[config.mk]
export PLATFORM = asap7
export DESIGN_NAME = fifo_write_scheduler
export DESIGN_NICKNAME = d
export VERILOG_FILES = /design/src/rtl/fifo_write_scheduler.sv
export SDC_FILE = /design/constraint.sdc
export NUM_CORES = 1
export LEC_CHECK = 0
export BUFFER_PORTS_ARGS = -buffer_cell BUFx3_ASAP7_75t_R
export CAP_MARGIN = 20
export CELL_PAD_IN_SITES_DETAIL_PLACEMENT = 0
export CELL_PAD_IN_SITES_GLOBAL_PLACEMENT = 1
export CORE_MARGIN = 0.5
export CORE_UTILIZATION = 39
export CORNER = BC
export CTS_CLUSTER_SIZE = 20
export DETAILED_ROUTE_END_ITERATION = 7
export PLACE_DENSITY = 0.83
export SLEW_MARGIN = 20
export SYNTH_ARGS = -nofsm -noshare
export SYNTH_HDL_FRONTEND = slang
export SYNTH_SLANG_ARGS = --single-unit
[constraint.sdc]
# times in ps, capacitances in fF
create_clock -name sys_clk -period 290 [get_ports sys_clk]
set_clock_uncertainty 15 [all_clocks]
set_input_delay 29 -clock sys_clk [delete_from_list [all_inputs] [get_ports sys_clk]]
set_output_delay 29 -clock sys_clk [all_outputs]
set_load 2 [all_outputs]
[src/rtl/fifo_write_scheduler.sv]
// fifo_write_scheduler: arbitrates NUM_REQ requesters onto one FIFO write
// port. Round-robin owner selection with bursts of up to BURST_LEN words,
// zero-latency combinational grant, and an accepted-word counter.
module fifo_write_scheduler #(
    parameter int NUM_REQ   = 4,
    parameter int WIDTH     = 8,
    parameter int BURST_LEN = 4
) (
    input  logic                       sys_clk,
    input  logic                       sys_rst_in,
    input  logic [NUM_REQ-1:0]         req_in,
    input  logic [NUM_REQ*WIDTH-1:0]   data_in,
    input  logic                       full_in,
    output logic [NUM_REQ-1:0]         grant_out,
    output logic                       write_out,
    output logic [WIDTH-1:0]           data_write_out,
    output logic [$clog2(NUM_REQ)-1:0] owner_out,
    output logic                       busy_out,
    output logic [15:0]                words_written_out
);

    localparam int OW = $clog2(NUM_REQ);
    localparam int CW = $clog2(BURST_LEN) + 1;
    localparam logic [OW:0]   NREQ_W  = (OW+1)'(NUM_REQ);
    localparam logic [CW-1:0] LAST_CNT = CW'(BURST_LEN - 1);

    typedef enum logic {IDLE, OWN} state_t;

    state_t        state_q, state_d;
    logic [OW-1:0] owner_q, owner_d;
    logic [OW-1:0] rr_ptr_q, rr_ptr_d;
    logic [CW-1:0] burst_cnt_q, burst_cnt_d;
    logic [15:0]   words_q, words_d;

    logic [NUM_REQ-1:0] grant;
    logic [OW-1:0]      cand;
    logic               cand_vld;

    // Pointer to the requester after p, wrapping at NUM_REQ.
    function automatic logic [OW-1:0] next_ptr(input logic [OW-1:0] p);
        logic [OW:0] s;
        s = {1'b0, p} + (OW+1)'(1);
        if (s >= NREQ_W) s = '0;
        return s[OW-1:0];
    endfunction

    // Round-robin candidate: first active request at rr_ptr, rr_ptr+1, ...
    // Scanning offsets downward lets the smallest offset win.
    always_comb begin
        logic [OW:0] idx;
        cand     = '0;
        cand_vld = 1'b0;
        idx      = '0;
        for (int k = NUM_REQ - 1; k >= 0; k--) begin
            idx = {1'b0, rr_ptr_q} + (OW+1)'(k);
            if (idx >= NREQ_W) idx = idx - NREQ_W;
            if (req_in[idx[OW-1:0]]) begin
                cand     = idx[OW-1:0];
                cand_vld = 1'b1;
            end
        end
    end

    // Next-state and grant decision; reset suppresses any grant.
    always_comb begin
        state_d     = state_q;
        owner_d     = owner_q;
        rr_ptr_d    = rr_ptr_q;
        burst_cnt_d = burst_cnt_q;
        grant       = '0;
        if (!sys_rst_in) begin
            case (state_q)
                IDLE: begin
                    // Ownership is never taken while the FIFO is full.
                    if (cand_vld && !full_in) begin
                        grant[cand] = 1'b1;
                        if (BURST_LEN == 1) begin
                            rr_ptr_d = next_ptr(cand);
                        end else begin
                            state_d     = OWN;
                            owner_d     = cand;
                            burst_cnt_d = CW'(1);
                        end
                    end
                end
                OWN: begin
                    if (!req_in[owner_q]) begin
                        // Owner released early: one bubble, then re-arbitrate.
                        rr_ptr_d    = next_ptr(owner_q);
                        burst_cnt_d = '0;
                        state_d     = IDLE;
                    end else if (!full_in) begin
                        grant[owner_q] = 1'b1;
                        if (burst_cnt_q == LAST_CNT) begin
                            burst_cnt_d = '0;
                            rr_ptr_d    = next_ptr(owner_q);
                            state_d     = IDLE;
                        end else begin
                            burst_cnt_d = burst_cnt_q + CW'(1);
                        end
                    end
                    // full_in with request held: stall, everything holds.
                end
                default: state_d = IDLE;
            endcase
        end
    end

    // Write port mux: granted requester's slice, zero when idle.
    always_comb begin
        data_write_out = '0;
        for (int i = 0; i < NUM_REQ; i++) begin
            if (grant[i]) data_write_out = data_in[i*WIDTH +: WIDTH];
        end
    end

    // Accepted-word counter wraps naturally at 16 bits.
    always_comb begin
        words_d = words_q + {15'd0, |grant};
    end

    // State registers with synchronous reset.
    always_ff @(posedge sys_clk) begin
        if (sys_rst_in) begin
            state_q     <= IDLE;
            owner_q     <= '0;
            rr_ptr_q    <= '0;
            burst_cnt_q <= '0;
            words_q     <= '0;
        end else begin
            state_q     <= state_d;
            owner_q     <= owner_d;
            rr_ptr_q    <= rr_ptr_d;
            burst_cnt_q <= burst_cnt_d;
            words_q     <= words_d;
        end
    end

    assign grant_out         = grant;
    assign write_out         = |grant;
    assign owner_out         = (!sys_rst_in && state_q == OWN) ? owner_q : '0;
    assign busy_out          = !sys_rst_in && (state_q == OWN);
    assign words_written_out = words_q;

endmodule
==> flow_summary.ini, run 1 <==
[critical_path]
critPathArrivalTime_ps = 241
path_class = reg2out
rr_endpoint = words_written_out[6]
rrSetupSlack_ps = 28
cp-startpoint = rr_ptr_q[1]
start_kind = flop
r2r-start = state_q
crit_required_ps = 246
cp_max_fo = 8
worstSetupEndpoint = data_write_out[3]
worstSetupEndpointType = output pin
reg2reg_depth = 7

[sta]
tightest_slew_ps = 75.1
fin_crit_ps = 285
drv_slew = 0
max_clock_freq_ghz = 3.51
fin_hold_ws_ps = 3.28
fin_crit_sh_pct = 98.3
rsz0062_at_grt = yes
slew_headroom_pct = 76.5
setup_viol = 0
hold_viol = 0

[power_and_ir_drop]
switching_share_pct = 29.8
p_total_mw = 0.285
power.share.combinational_pct = 35.5
max-vdd-ir-drop_v = 0.00204
power.share.clock_pct = 17.5
leakage_nw = 22.5
power.internal_mw = 0.200
power.switching_mw = 0.0849
power_density_nw_per_um2 = 8450
seq_power_share_pct = 47.0

[synthesis]
ys_seq_elements = 24
synth_area_sq_um = 25.7
synth_cell_types = 36
yosysSeqAreaShare_pct = 27.2
synth_top_area_share_pct = 27.2
postSynthNetCount = 247
netlist_top_cells_area = DFFHQNx1 27%, AND2x2 7.5%, AO211x2 7.3%
syn-instance-count = 208
synth_area_leader_cell = DFFHQNx1
synth.avg_cell_area_sq_um = 0.124
yosysWarnings = 1

[hold_path]
hold_class = in2reg

[cells_and_area]
fin_cells = 338
nNetsFinal = 321
drive_above_1_share_pct = 53.6
diodes = 0
areaGrowthSynthToFinish_pct = 31.1

[die]
rows = 29
initial_utilization_pct = 40.8
core_sq_um = 63.0
dieArea_sq_um = 83.2
die_w_um = 9.12
ios = 71
die_h_um = 9.12

[routing]
via_count = 2214
viasPerCell = 6.55
first_pass_iters = 3
drc_errors = 0
drtIter0Drc = 58
wl_per_cell_um = 1.49
antenna_left = 0
routed_wl_um = 502

[global_routing]
grt_max_degree = 43
grt-ovfl-total = 0
grt_usage_pct = 7.43
grt_pass1_vias = 2108
grt_pass1_wl_um = 848

[clock_network]
clk_path_buf_depth = 2
clk-insertion-delay-late_ps = 35
cts_tree = built
clock-root-buffer = BUFx2
clkSinkCount = 24
numCtsBuffers = 3
htreeDepth = 1
clk_pin_slew_ps = 28

[placed_design]
gp_congestion = 0.539
portBuffers = 70
dp_hpwl_um = 396
dp.cells = 329

[run_status]
status = finished clean

[run]
maxCapViolations = 0
-- cell usage after synthesis --
| library cell | instances |
|---|---|
| AO31x2 | 1 |
| BUFx2 | 4 |
| AO32x1 | 10 |
| NAND3x1 | 1 |
| INVx2 | 1 |
| AO211x2 | 8 |
| AND5x1 | 5 |
| AND4x1 | 1 |
| OR3x1 | 1 |
| OAI21x1 | 3 |
| OR4x1 | 2 |
| AND4x2 | 6 |
| AND2x2 | 22 |
| OA21x2 | 6 |
| AO21x2 | 2 |
| AND3x1 | 17 |
| DFFHQNx1 | 24 |
| XOR2x2 | 1 |
| INVx1 | 30 |
| OR5x1 | 2 |
| XNOR2x1 | 2 |
| AND3x2 | 1 |
| AOI21x1 | 3 |
| OA211x2 | 9 |
| OR3x2 | 2 |
| AOI221x1 | 1 |
| NOR2x1 | 6 |
| OR2x4 | 1 |
| NAND2x1 | 7 |
| BUFx6f | 4 |
| OR2x2 | 1 |
| NOR3x1 | 4 |
| XNOR2x2 | 4 |
| AO221x1 | 2 |
| BUFx3 | 3 |
| AO21x1 | 11 |
-- power groups by stage --
stage	clock (mW)	sequential (mW)	combinational, mW
after floorplan	0	0.138	0.0679
after global placement	0	0.139	0.0956
after detailed placement	0	0.140	0.0956
after CTS	0.0510	0.134	0.0979
after global routing	0.0538	0.135	0.105
final	0.0498	0.134	0.101
-- kinds of logic (layout without fill, tap and decap cells) --
kind of cell,after synthesis,in the layout,synth area share (%)
xor gates and xnor gates,7,7,4.48
buffers and inverters,42,114,9.75
and+or+nand+nor,79,79,30.2
AOI/OAI and AO/OA,56,56,28.3
DFF,24,24,27.2
-- sequential cells by signal, summed over array words and instances (netlist names) --
signal / flops
words_written_out: 16
rr_ptr_q: 2
state_q: 1
owner_q: 2
burst_cnt_q: 3
-- layout by cell type, fill, tap and decap left out, drive strengths merged --
cell type  count
OA211          9
AOI221         1
AO32          10
AO31           1
OR2            2
OR4            2
NAND3          1
INV           31
OR3            3
XOR2           1
AO221          2
BUF           83
XNOR2          6
DFFHQN        24
AND2          22
AOI21          3
AND5           5
AO21          13
NAND2          7
OR5            2
AND3          18
NOR3           4
OAI21          3
NOR2           6
AO211          8
AND4           7
OA21           6
-- layer usage --
layer | track usage (%) | vias up | wire length [um]
M1 | - | 887 | -
M2 | 16.3 | 1155 | 199
M3 | 14.5 | 139 | 234
M4 | 2.98 | 33 | 49
M5 | 2.45 | 0 | 18
M6 | 0 | 0 | 0
M7 | 0 | - | 0
-- metrics by stage --
stage | TNS, ps | utilization (%) | setup WS [ps] | instance area [sq um]
4_1_cts | 0 | 52.7 | 1.93 | 33.2
3_5_place_dp | 0 | 52.0 | 26.8 | 32.7
6_report | 0 | 53.5 | 4.92 | 33.7
2_1_floorplan | 0 | - | 50.1 | 25.7
3_3_place_gp | 0 | 52.0 | 27.6 | 32.7
5_1_grt | -2.19 | 53.5 | -2.19 | 33.7
-- worst max-delay path: stages, from the launching register on --
cell and delay, ps:
DFFHQNx2 50, BUFx6f 17, OA211x2 24, OA211x2 25, AO21x2 26, AO32x1 25, AO221x1 22, BUFx3 14
-- area by class of cell --
type,instances,area (sq um)
Tap cell,58,1.69
Clock buffer,3,0.219
Inverter,31,1.37
Fill cell,359,29.3
Timing Repair Buffer,80,7.04
Multi-Input combinational cell,142,16.4
Sequential cell,24,7.01
-- worst min path at each step --
stage | startpoint | to | slack (ps) | cells after the start
floorplan | burst_cnt_q[2] | burst_cnt_q[2] | 21 | 1
global placement | burst_cnt_q[2] | burst_cnt_q[2] | 22 | 1
detailed placement | burst_cnt_q[2] | burst_cnt_q[2] | 22 | 1
CTS | sys_rst_in | words_written_out[10] | 3 | 3
global route | sys_rst_in | words_written_out[10] | 3 | 3
finish | sys_rst_in | words_written_out[10] | 3 | 3
-- what timing repair did --
item,4_1_cts,5_1_grt
setup endpoints to repair,1,8
gates cloned,0,0
hold buffers,1,0
setup buffers,1,4
pin swaps,0,1
gates resized for setup,1,3
hold endpoints to repair,5,0
No activity file was read; power rests on OpenSTA's default activity.
==> run 2: changes to the inputs <==
Settings changed: SETUP_SLACK_MARGIN set to 40.0.
==> run 2 against run 1 <==
  * Die area unchanged
  * Final area is 5.9% higher
  * Global-route usage is 0.47 points higher
  * Sequential power about the same
  * Via count up 3.4%
  * Sequential cell count is the same
  * Wire length grew 7.4%
  * Cell count is 4.1% higher
==> flow_summary.ini, run 2 (synthesized netlist as in run 1, its figures left out) <==
[critical_path]
cp-startpoint = rr_ptr_q[1]
worstSetupEndpointType = output pin
crit_required_ps = 246
start_kind = flop
path_class = reg2out
critPathArrivalTime_ps = 240
reg2reg_depth = 10
cp_max_fo = 7
r2r-start = owner_q[1]

[clock_network]
cts_tree = built
clkSinkCount = 24
clk-insertion-delay-late_ps = 36
clock-root-buffer = BUFx2
clk_pin_slew_ps = 29
numCtsBuffers = 3
clk_path_buf_depth = 2
htreeDepth = 1

[run_status]
status = finished clean

[hold_path]
hold_path_depth = 3
hold_class = in2reg
min_from = sys_rst_in

[power_and_ir_drop]
max-vdd-ir-drop_v = 0.00192
power_density_nw_per_um2 = 8370
leakage_nw = 24.7

[die]
core_sq_um = 63.0
ios = 71
die_w_um = 9.12
rows = 29
dieArea_sq_um = 83.2
initial_utilization_pct = 40.8
die_h_um = 9.12

[cells_and_area]
design_area_sq_um = 35.7
largest_reg_flops = 16
drive_above_1_share_pct = 57.1
areaGrowthSynthToFinish_pct = 38.9
nNetsFinal = 335
multiInputGateArea_sq_um = 17.0
seqCellArea_sq_um = 7.01
final_common_cell = BUFx3
diodes = 0
fillers = 347
final_cell_mix = 83 x BUFx3, 30 x INVx1, 23 x DFFHQNx1, 20 x AND2x2, 16 x AND3x1

[sta]
hold_viol = 0
slew_headroom_pct = 74.8
finalWorstSetupSlack_ps = 5.80
tightest_slew_ps = 80.7
fin_crit_ps = 284
setup_viol = 0
rsz0062_at_grt = yes
max_clock_freq_ghz = 3.52
fin_crit_sh_pct = 98.0
drv_slew = 0

[routing]
drc_errors = 0
viasPerCell = 6.50
antenna_left = 0
via_count = 2289
drtIter0Drc = 44
wl_per_cell_um = 1.53
routed_wl_um = 539
first_pass_iters = 2

[global_routing]
grt_pass1_wl_um = 900
grt-ovfl-total = 0
grt_max_degree = 43
grt_pass1_vias = 2206
grt_usage_pct = 7.90

[placed_design]
gp_congestion = 0.539
dp_hpwl_um = 396
portBuffers = 70
placed_area_sq_um = 32.7
place_ws_ps = 26.8

[run]
maxCapViolations = 0
-- run 2: power by group --
group	internal, mW	total (mW)	switching [mW]
Sequential	0.130	0.134	0.00413
Combinational	0.0653	0.115	0.0496
Clock	0.0142	0.0501	0.0358
Total	0.210	0.299	0.0895
-- run 2: critical path, stage by stage, from the launching register on --
cell	delay (ps)
DFFHQNx2	50
AND2x2	18
AO21x1	18
AO221x2	30
AO32x1	28
AND2x4	20
AO221x1	23
BUFx3	14
-- run 2: stage by stage --
stage	hold WS [ps]	power [mW]	TNS, ps	instances	utilization (%)
6_report	2.32	0.299	0	352	56.7
5_1_grt	2.61	0.308	-0.0966	352	56.7
4_1_cts	0.671	0.296	0	349	55.4
3_5_place_dp	22.2	0.235	0	329	52.0
3_3_place_gp	21.6	0.235	0	329	52.0
2_1_floorplan	20.7	0.206	0	208	-
-- run 2: final timing paths --
path / endpoint / slack (ps)
worst max-delay path: data_write_out[3] / 6
worst min-delay path: state_q / 2
worst min register to register: burst_cnt_q[2] / 24
worst max register to register: words_written_out[3] / 27
-- run 2: cell type report --
cell class              count  share of cell area [%]
well taps                  58                    4.73
repair buffers             92                    23.7
inverters                  31                    3.84
flip-flops and latches     24                    19.6
clock buffers               3                   0.612
multi-input cells         144                    47.5
-- run 2: routing by layer --
metal | wire length [um] | vias to the layer above | part of all wire [%] | track usage, %
M1 | - | 919 | - | -
M2 | 206 | 1184 | 38 | 17.1
M3 | 259 | 153 | 48 | 15.7
M4 | 52 | 31 | 9.6 | 2.98
M5 | 19 | 2 | 3.5 | 2.55
M6 | 0 | 0 | 0 | 0
M7 | 0 | - | 0 | 0
-- run 2: what timing repair did --
item / CTS / global route
hold endpoints to repair: 5 / 0
resized for setup: 11 / 9
hold buffers: 1 / 0
endpoints found under the setup margin: 14 / 17
cloned: 2 / 0
setup buffers: 14 / 3
pin swaps: 15 / 16
